### config.mk
export PLATFORM = ihp-sg13g2
export DESIGN_NAME = freqcount_precond
export DESIGN_NICKNAME = d
export VERILOG_FILES = /design/src/rtl/freqcount_precond.sv
export SDC_FILE = /design/constraint.sdc
export NUM_CORES = 1
export LEC_CHECK = 0
export BUFFER_PORTS_ARGS = -buffer_cell sg13g2_buf_1
export CAP_MARGIN = 5
export CORE_MARGIN = 25
export CORE_UTILIZATION = 50
export CTS_CLUSTER_SIZE = 4
export DETAILED_ROUTE_END_ITERATION = 16
export GPL_TIMING_DRIVEN = 0
export PLACE_DENSITY = 0.76
export SYNTH_ARGS = -nofsm -noshare
export SYNTH_HDL_FRONTEND = slang
export SYNTH_SLANG_ARGS = --single-unit
### constraint.sdc
create_clock -name clkin -period 1.3 [get_ports clkin]
set_input_delay 0.065 -clock clkin [delete_from_list [all_inputs] [get_ports clkin]]
set_output_delay 0.065 -clock clkin [all_outputs]
set_load 0.05 [all_outputs]
### src/rtl/freqcount_precond.sv
// freqcount_precond: conditions a raw external signal ahead of a frequency counter.
// Stages: 2-flop synchronizer, optional glitch filter, edge prescaler, activity timer.
// Ports:
//   rst        async active-high reset
//   clkin      system clock
//   signal_in  raw external signal (asynchronous to clkin)
//   filt_len   glitch-filter length N (ignored when the filter is not built)
//   prescale   divide ratio 2^prescale applied to qualified edges
//   signaledge counted edge polarity, 1 = rising, 0 = falling
//   signal_out conditioned / prescaled signal for the counter
//   active     high while a qualified edge was seen in the last 65536 clocks
// Build option: define FREQPRECOND_FILTER_EN to include the glitch filter.
module freqcount_precond (
  input  logic       rst,
  input  logic       clkin,
  input  logic       signal_in,
  input  logic [3:0] filt_len,
  input  logic [2:0] prescale,
  input  logic       signaledge,
  output logic       signal_out,
  output logic       active
);

  logic        s1;
  logic        s2;
  logic        fs;
  logic        fs_last;
  logic [6:0]  pc;
  logic [6:0]  pc_next;
  logic [7:0]  pc_ext;
  logic [2:0]  pre_q;
  logic [15:0] at;
  logic        qual;
  logic        pre_chg;

  always_ff @(posedge clkin or posedge rst) begin
    if (rst) begin
      s1 <= 1'b0;
      s2 <= 1'b0;
    end else begin
      s1 <= signal_in;
      s2 <= s1;
    end
  end

`ifdef FREQPRECOND_FILTER_EN
  logic [3:0] sc;

  // fs follows s2 only after s2 has differed from it for N+1 clocks.
  always_ff @(posedge clkin or posedge rst) begin
    if (rst) begin
      fs <= 1'b0;
      sc <= 4'd0;
    end else if (s2 == fs) begin
      sc <= 4'd0;
    end else if (sc == filt_len) begin
      fs <= s2;
      sc <= 4'd0;
    end else begin
      sc <= sc + 4'd1;
    end
  end
`else
  logic unused_filt;
  assign unused_filt = ^filt_len;

  always_ff @(posedge clkin or posedge rst) begin
    if (rst) fs <= 1'b0;
    else     fs <= s2;
  end
`endif

  assign qual    = signaledge ? (fs & ~fs_last) : (~fs & fs_last);
  assign pre_chg = (prescale != pre_q);

  // A prescale change restarts the divider and swallows a same-clock edge.
  always_comb begin
    pc_next = pc;
    if (pre_chg)   pc_next = 7'd0;
    else if (qual) pc_next = pc + 7'd1;
  end

  assign pc_ext = {1'b0, pc_next};

  always_ff @(posedge clkin or posedge rst) begin
    if (rst) begin
      fs_last    <= 1'b0;
      pre_q      <= 3'd0;
      pc         <= 7'd0;
      signal_out <= 1'b0;
    end else begin
      fs_last <= fs;
      pre_q   <= prescale;
      pc      <= pc_next;
      if (prescale == 3'd0) signal_out <= fs;
      else                  signal_out <= pc_ext[prescale - 3'd1];
    end
  end

  // active drops one clock after the timer has run down to zero.
  always_ff @(posedge clkin or posedge rst) begin
    if (rst) begin
      at     <= 16'd0;
      active <= 1'b0;
    end else if (qual) begin
      at     <= 16'hFFFF;
      active <= 1'b1;
    end else if (at != 16'd0) begin
      at     <= at - 16'd1;
    end else begin
      active <= 1'b0;
    end
  end

endmodule

==> flow_summary.toml, run 1 <==
[outcome]
outcome = "completed"

[placed_design]
dp_cells = 173
placed_area_mm2 = 0.00291
dp_hpwl_um = 3090
port_buffers = 8
gp_congestion = 0.471

[logic_synthesis]
synth_cell_type_count = 29
yosys.area.top_type = "dfrbpq_1"
synth_most_common_cell = "dfrbpq_1"
synthTopCellsByCount = "32 x dfrbpq_1, 18 x nand2_1, 12 x nor2_1, 12 x o21ai_1, 10 x xor2_1"
syn_nets = 168
synth_seq_cells = 32
yosys_warnings = 1
netlist_instances = 157
synth.top_cells.by_area = "dfrbpq_1 56%, xor2_1 5.2%, nand2_1 4.7%"
ys_seq_area_share_pct = 56.0
syn_area_mm2 = 0.00280
synth.top_cell.area_share_pct = 56.0
synth_area_per_cell_um2 = 17.8
yosys_most_used_dff = "dfrbpq_1"

[cells_and_area]
final_area_mm2 = 0.00322
utilization_pct = 60.7
stdcell_count = 194
n_antenna_cell = 0
areaGrowthSynthToFinish_pct = 15.2
final_layout_size_suffix_gt1_share_pct = 14.4
nets = 207

[floorplanning]
dieWidth_um = 125
start_util_pct = 52.7
die-height_um = 125
std_cell_rows = 19
num_io_pins = 13
core_mm2 = 0.00531
tapCellCount = 0
die_area_mm2 = 0.0156

[sta]
rsz0062_at_grt = "true"
finClkSkew_ns = 0.00399
relSlewSlack_pct = 90.7
drv_fanout = 0
final_max_slew_viol_count = 0
setup_viol = 0
period_share_pct = 97.2
max_freq_ghz = 0.791
hold_viol = 0
period_minus_slack_ns = 1.26
tightest_slew_ns = 0.233

[global_routing]
grt_max_degree = 9
grt_pass1_wl_um = 7030
grt_overflow = 0
grt_antenna_before_repair = 0
grt.total_usage_pct = 4.01
grt_pass1_vias = 1222

[routing]
routed_wl_um = 4360
initialDrtViolationCount = 50
drtAntennaViolNets = 0
first_pass_iters = 4
drc = 0
avgViaCountPerCell = 6.16
wl_per_cell_um = 22.5
num_vias = 1196

[clocking]
cts-root-buf = "buf_4"
clk_pin_slew_ns = 0.03
h-tree-depth = 3
clk_path_buf_depth = 2
cts_buffers = 9
clock_latency_ns = 0.22
tritoncts = "done"
clkSinkCount = 32

[worst_setup_path]
path_class = "reg2reg"
slowest_stage = "dfrbpq_2"
path_common_cell = "o21ai_1"
worstPathArrival_ns = 1.35
max_stage_delay_ns = 0.19
worst-r2r-setup-slack_ns = 0.04
cp_cell_sequence = "nand2b_1 -> o21ai_1 -> buf_2 -> buf_8 -> nand3_1 -> xor2_1 -> o21ai_1 -> nand3_1 -> o21ai_1"
end_kind = "flop"
crit_fanout = 7
cp.required_ns = 1.38
cp-start-kind = "flop"

[job]
cap_violations = 0

[power]
power_density_mw_per_mm2 = 620
p_leak_nw = 146
ir_worst_vdd_mv = 3.17

[worst_hold_path]
hp-class = "in2reg"
-- through the flow --
stage                     total power [mW]  setup WS, ns  setup TNS [ns]  hold WS (ns)
final                                 2.00        0.0358               0        0.0482
after global routing                  2.08       -0.0721          -0.107        0.0398
after CTS                             2.00       -0.0290         -0.0290        0.0305
after detailed placement              1.52        -0.188          -0.253         0.153
after global placement                1.50        0.0143               0         0.151
after floorplan                       1.48         0.143               0        0.0972
-- critical path: cells and delay by family, from the launching register on --
family	cells	cell delay, ns
buffers and inverters	2	0.20
AOI/OAI and AO/OA	3	0.34
and+or+nand+nor	3	0.27
DFF	1	0.19
xor gates and xnor gates	1	0.13
-- power by group --
| part | switching (mW) | internal, mW | total [mW] |
|---|---|---|---|
| Combinational | 0.0864 | 0.0681 | 0.155 |
| Sequential | 0.0353 | 1.35 | 1.38 |
| Clock | 0.209 | 0.252 | 0.462 |
| Total | 0.331 | 1.67 | 2.00 |
-- layout make-up --
class | instances | area [um^2]
Buffer | 3 | 23.6
Inverter | 9 | 49.0
Sequential cell | 32 | 1570
Clock buffer | 9 | 131
Timing Repair Buffer | 28 | 238
Fill cell | 267 | 2080
Multi-Input combinational cell | 113 | 1210
-- sequential cells by signal, summed over array words and instances, names as in the netlist --
name / cells
at: 16
fs_last: 1
active: 1
s2: 1
pre_q: 3
signal_out: 1
s1: 1
fs: 1
pc: 7
-- layer usage --
metal | routed length (um) | up-vias | track usage (%)
Metal1 | - | 637 | -
Metal2 | 2480 | 528 | 10.2
Metal3 | 1720 | 31 | 6.18
Metal4 | 152 | 0 | 0.148
Metal5 | 0 | - | 0
-- placed cells by master, fill, tap and decap left out --
master / synthesis / routed
and2_1: 2 / 2
nor2b_1: 2 / 1
xnor2_1: 5 / 5
or3_2: 2 / 2
xor2_1: 10 / 10
o21ai_1: 12 / 12
and4_1: 2 / 2
nor3_2: 2 / 4
a21o_1: 1 / 1
mux2_1: 1 / 1
inv_1: 9 / 9
dlygate4sd3_1: 0 / 2
a21oi_1: 3 / 3
nor2_1: 12 / 12
buf_1: 2 / 27
buf_8: 0 / 1
nand3b_1: 4 / 4
buf_4: 0 / 9
nand2b_1: 2 / 2
nor2_2: 1 / 1
or2_1: 4 / 4
nor3_1: 6 / 4
dfrbpq_1: 32 / 30
nor2b_2: 0 / 1
or2_2: 2 / 2
nor4_2: 0 / 3
dfrbpq_2: 0 / 2
buf_2: 1 / 1
nand2_2: 1 / 2
nand4_1: 6 / 6
nand3_1: 7 / 7
and3_1: 3 / 3
or3_1: 2 / 2
nand2_1: 18 / 17
-- cell families (layout without fill, tap and decap cells) --
kind of cell	after synthesis	in the layout	share of synthesized area, %
compound gates	16	16	5.32
flops	32	32	56.0
mux	1	1	0.649
xor+xnor	15	15	7.78
simple gates	81	81	27.6
buf+inv	12	49	2.59
-- repair_timing --
action | 4_1_cts | 5_1_grt
hold buffers | 2 | 0
pin swaps | 2 | 10
endpoints found under the hold margin | 2 | 0
setup endpoints to repair | 3 | 4
setup buffers | 2 | 8
gates resized for setup | 5 | 7
-- final timing paths --
path	cells past startpoint	end	startpoint
worst max-delay path	9	signal_out	fs
worst min-delay path	1	pre_q[1]	prescale[1]
worst max register to register	9	signal_out	fs
worst min register to register	0	s2	s1
max in group asynchronous	5	at[5]	rst
min in group asynchronous	3	at[12]	rst
No activity file was read; power rests on OpenSTA's default activity.
==> inputs of run 2 (changes only) <==
--- a/config.mk
+++ b/config.mk
@@ -6,7 +6,7 @@
 export NUM_CORES = 1
 export LEC_CHECK = 0
 export BUFFER_PORTS_ARGS = -buffer_cell sg13g2_buf_1
-export CAP_MARGIN = 5
+export CAP_MARGIN = 20
 export CORE_MARGIN = 25
 export CORE_UTILIZATION = 50
 export CTS_CLUSTER_SIZE = 4
==> constraint.sdc (replaced) <==
create_clock -name clkin -period 1.6 [get_ports clkin]
set_input_delay 0.08 -clock clkin [delete_from_list [all_inputs] [get_ports clkin]]
set_output_delay 0.08 -clock clkin [all_outputs]
set_load 0.05 [all_outputs]
==> run 2 against run 1 <==
Sequential share of layout area up 2.2 points. Flip-flop and latch count unchanged. Global-route usage decreased by 0.084 points. Clock skew barely moved. Highest routed layer unchanged. Final area fell by 4.5%. Routed wire length fell by 7.2%. Hold slack improved by 0.00079 ns.
==> flow_summary.toml, run 2 (synthesis gave the netlist of run 1 again) <==
[outcome]
outcome = "completed"

[cells_and_area]
nFillCells = 272
largest_registers = "at x16, pc x7, pre_q x3"
regMostFlops = "at"
areaGrowthSynthToFinish_pct = 10.1
final_cell_mix = "32 x dfrbpq_1, 18 x nand2_1, 17 x buf_1, 12 x nor2_1, 12 x o21ai_1"
nets = 197
largest_reg_flops = 16
utilization_pct = 58.0
final_layout_size_suffix_gt1_share_pct = 10.3
layout_commonest_cell = "dfrbpq_1"
n_antenna_cell = 0

[routing]
drtAntennaViolNets = 0
drc = 0
first_pass_iters = 4
initialDrtViolationCount = 59
avgViaCountPerCell = 6.26
routed_wl_um = 4050
wl_per_cell_um = 22.0
num_vias = 1152

[clocking]
clkSinkCount = 32
cts-root-buf = "buf_4"
h-tree-depth = 3
clock_latency_ns = 0.22
clk_pin_slew_ns = 0.04
cts_buffers = 9
tritoncts = "done"
clk_path_buf_depth = 2

[global_routing]
grt_pass1_wl_um = 6850
grt_antenna_before_repair = 0
grt_overflow = 0
grt.total_usage_pct = 3.93
grt_max_degree = 9
grt_pass1_vias = 1206

[placed_design]
gp_congestion = 0.471
dp_hpwl_um = 3090
port_buffers = 8

[worst_hold_path]
hp-class = "in2reg"
min_to = "pre_q[0]"
holdPathStages = 1
hp-start = "prescale[0]"

[power]
p_leak_nw = 155
ir_worst_vdd_mv = 2.59
internal_power_mw = 1.34
seq_power_share_pct = 69.8
clkPwrFrac_pct = 23.3
p_sw_mw = 0.259
swShare_pct = 16.1
power_density_mw_per_mm2 = 521
power.share.combinational_pct = 6.9

[worst_setup_path]
path_class = "reg2reg"
slowest_stage = "dfrbpq_1"
end_kind = "flop"
worst-r2r-setup-slack_ns = 0.18
timing.rr.start = "fs"
crit_fanout = 8
max_stage_delay_ns = 0.19
cp-start-kind = "flop"
critical_path.top_delay_family = "simple AND/OR/NAND/NOR gates"
cp_cell_sequence = "nand2b_1 -> o21ai_1 -> buf_2 -> buf_2 -> nand2_1 -> xor2_1 -> nor4_1 -> nor4_1 -> o21ai_1"
path_buf_inv = 2
r2r_end = "signal_out"
r2r_cells = 9
cp.required_ns = 1.68
worstPathArrival_ns = 1.50

[floorplanning]
start_util_pct = 52.7
tapCellCount = 0
dieWidth_um = 125
std_cell_rows = 19
die_area_mm2 = 0.0156
die-height_um = 125
core_mm2 = 0.00531
num_io_pins = 13

[sta]
setup_tns_ns = 0
finClkSkew_ns = 0.00383
tightest_slew_ns = 0.286
setup_viol = 0
period_share_pct = 88.6
period_minus_slack_ns = 1.42
max_freq_ghz = 0.705
rsz0062_at_grt = "false"
relSlewSlack_pct = 88.6
hold_viol = 0
final_max_slew_viol_count = 0
drv_fanout = 0

[job]
cap_violations = 0
-- run 2: cell count changes in the layout (fill, tap and decap cells not counted), moves of 2 or more --
cell	previous run	this run
buf_1	27	17
nor3_1	4	6
dfrbpq_1	30	32
nor3_2	4	2
dfrbpq_2	2	0
nor4_1	0	3
nor4_2	3	0
-- run 2: timing repair --
item	4_1_cts	5_1_grt
endpoints found under the hold margin	2	0
gates resized for setup	0	1
setup endpoints to repair	0	1
hold buffers	2	0
setup buffers	0	0
-- run 2: through the flow --
| stage | hold WS (ns) | instance area, um^2 | cells | setup WS (ns) | power, mW |
|---|---|---|---|---|---|
| finish | 0.0489 | 3080 | 184 | 0.182 | 1.60 |
| global route | 0.0330 | 3080 | 184 | 0.0466 | 1.67 |
| global placement | 0.166 | 2860 | 165 | 0.314 | 1.22 |
| CTS | 0.0367 | 3080 | 184 | 0.0967 | 1.62 |
| floorplan | 0.112 | 2800 | 157 | 0.443 | 1.20 |
| detailed placement | 0.168 | 2910 | 173 | 0.112 | 1.23 |
-- run 2: power groups by stage --
stage | sequential, mW | clock, mW | combinational, mW
after floorplan | 1.12 | 0 | 0.0738
after global placement | 1.12 | 0 | 0.0970
after detailed placement | 1.13 | 0 | 0.107
after CTS | 1.12 | 0.390 | 0.111
after global routing | 1.12 | 0.424 | 0.125
final | 1.12 | 0.374 | 0.111
-- run 2: per-layer routing --
| metal | routed length [um] | global-route usage, % | vias to the layer above |
|---|---|---|---|
| Metal1 | - | - | 615 |
| Metal2 | 2230 | 9.93 | 505 |
| Metal3 | 1680 | 6.15 | 32 |
| Metal4 | 141 | 0.0593 | 0 |
| Metal5 | 0 | 0 | - |
-- run 2: final cells by class --
| class | count | area (um^2) | area share [%] |
|---|---|---|---|
| Buffer | 3 | 23.6 | 0.766 |
| Clock buffer | 9 | 131 | 4.24 |
| Inverter | 9 | 49.0 | 1.59 |
| Multi-Input combinational cell | 113 | 1160 | 37.6 |
| Sequential cell | 32 | 1570 | 50.9 |
| Timing Repair Buffer | 18 | 151 | 4.89 |
-- run 2: worst max path at each step --
stage,slack (ns),cells past startpoint,to,startpoint
3_5_place_dp,0.11,9,signal_out,fs
4_1_cts,0.1,9,signal_out,fs
5_1_grt,0.05,9,signal_out,fs
3_3_place_gp,0.31,7,at[6],at[8]
6_report,0.18,9,signal_out,fs
2_1_floorplan,0.44,7,at[6],at[8]
==> inputs of run 3 (changes only) <==
--- a/config.mk
+++ b/config.mk
@@ -8,11 +8,11 @@
 export BUFFER_PORTS_ARGS = -buffer_cell sg13g2_buf_1
 export CAP_MARGIN = 20
 export CORE_MARGIN = 25
-export CORE_UTILIZATION = 50
+export CORE_UTILIZATION = 51
 export CTS_CLUSTER_SIZE = 4
 export DETAILED_ROUTE_END_ITERATION = 16
 export GPL_TIMING_DRIVEN = 0
-export PLACE_DENSITY = 0.76
+export PLACE_DENSITY = 0.77
 export SYNTH_ARGS = -nofsm -noshare
 export SYNTH_HDL_FRONTEND = slang
 export SYNTH_SLANG_ARGS = --single-unit
==> run 3 against run 2 <==
Via count fell by 0.26%. Non-clock buffer count did not move. Final area did not move. Register-to-register slack barely moved. Cell count did not move. Critical path type unchanged. Clock-buffer cell count did not move. Maximum frequency rose by 0.87%. Utilization rose by 0.38 points.
==> flow_summary.toml, run 3 (synthesis gave the netlist of run 1 again) <==
[worst_setup_path]
timing.rr.start = "at[4]"
r2r_cells = 7
max_stage_delay_ns = 0.26
cp_cell_sequence = "nor3_1 -> nand2_1 -> o21ai_1 -> or3_2 -> or3_2 -> xor2_1 -> nand2_1"
r2r_end = "at[6]"
critical_path.top_delay_family = "simple AND/OR/NAND/NOR gates"
path_buf_inv = 0
cp.required_ns = 1.70
path_class = "reg2reg"
slowest_stage = "o21ai_1"
cp-start-kind = "flop"
worstPathArrival_ns = 1.50
crit_fanout = 5
end_kind = "flop"
worst-r2r-setup-slack_ns = 0.19

[cells_and_area]
nets = 197
seq_area_mm2 = 0.00157
nFillCells = 272
final_cell_mix = "32 x dfrbpq_1, 18 x nand2_1, 17 x buf_1, 12 x nor2_1, 12 x o21ai_1"
utilization_pct = 58.4
regMostFlops = "at"
final_area_mm2 = 0.00308
n_antenna_cell = 0
largest_reg_flops = 16
largest_registers = "at x16, pc x7, pre_q x3"
multiInputGateArea_mm2 = 0.00116
final_layout_size_suffix_gt1_share_pct = 10.3
areaGrowthSynthToFinish_pct = 10.1
layout_commonest_cell = "dfrbpq_1"

[job]
cap_violations = 0

[clocking]
cts-root-buf = "buf_4"
tritoncts = "done"
cts_setup_buffers = 0
clk_path_buf_depth = 2
clk_pin_slew_ns = 0.04
cts_buffers = 9
h-tree-depth = 3
clkSinkCount = 32
clock_latency_ns = 0.22

[placed_design]
placed_area_mm2 = 0.00291
port_buffers = 8
dp_hpwl_um = 3200
gp_congestion = 0.464

[routing]
routed_wl_um = 4230
drc = 0
first_pass_iters = 3
avgViaCountPerCell = 6.24
wl_per_cell_um = 23.0
initialDrtViolationCount = 118
num_vias = 1149
drtAntennaViolNets = 0

[floorplanning]
die-height_um = 124
start_util_pct = 53.0
std_cell_rows = 19
dieWidth_um = 124
die_area_mm2 = 0.0154
num_io_pins = 13
tapCellCount = 0
core_mm2 = 0.00527

[sta]
hold_viol = 0
drv_fanout = 0
holdWs_ns = 0.0473
rsz0062_at_grt = "false"
period_share_pct = 87.9
finClkSkew_ns = 0.00444
final_max_slew_viol_count = 0
period_minus_slack_ns = 1.41
setup_viol = 0
relSlewSlack_pct = 89.0
tightest_slew_ns = 0.275
max_freq_ghz = 0.711
setup_tns_ns = 0

[worst_hold_path]
hp-class = "in2reg"
holdPathStages = 1
hp-start = "prescale[1]"
min_to = "pre_q[1]"

[global_routing]
grt.total_usage_pct = 4.25
grt_overflow = 0
grt_antenna_before_repair = 0
grt_pass1_wl_um = 7210
grt_pass1_vias = 1193
grt_max_degree = 9

[power]
power_density_mw_per_mm2 = 522
ir_worst_vdd_mv = 4.59
p_leak_nw = 154
p_total_mw = 1.61

[outcome]
outcome = "completed"
==> run 3: cell counts in the layout (fill, tap and decap cells not counted) <==
No cell type changed its count.
==> run 3: cell type report <==
cell class	instances	area share (%)
flip-flops and latches	32	50.9
multi-input cells	113	37.6
repair buffers	18	4.89
clock buffers	9	4.24
inverters	9	1.59
plain buffers	3	0.766
==> run 3: power breakdown <==
part	internal (mW)	total, mW	switching, mW
logic	0.0467	0.112	0.0653
registers	1.09	1.12	0.0253
clock network	0.205	0.376	0.171
total	1.34	1.61	0.261
==> run 3: repair_timing <==
| action | 4_1_cts | 5_1_grt |
|---|---|---|
| endpoints found under the hold margin | 1 | 1 |
| hold buffers | 1 | 1 |
| setup endpoints to repair | 0 | 1 |
| gates resized for setup | 0 | 1 |
==> run 3: worst max-delay path by stage <==
stage                      from         end  slack, ns  depth (start not counted)
after floorplan           at[8]       at[6]       0.44                          7
after global placement    at[8]       at[6]       0.32                          7
after detailed placement     fs  signal_out       0.16                          9
after CTS                    fs  signal_out       0.14                          9
after global routing      at[4]       at[6]       0.06                          7
final                     at[4]       at[6]       0.19                          7
==> run 3: stage by stage <==
stage | instances | setup WS [ns]
final | 184 | 0.194
after global routing | 184 | 0.0594
after CTS | 183 | 0.144
after detailed placement | 173 | 0.158
after global placement | 165 | 0.319
after floorplan | 157 | 0.443
==> run 3: routing by layer <==
metal	GRT usage [%]	wire, um	vias up	share of wire [%]
Metal5	0	0	-	0
Metal2	11.4	2390	515	56
Metal4	0.0894	79	0	1.9
Metal3	6.15	1760	14	42
Metal1	-	-	620	-
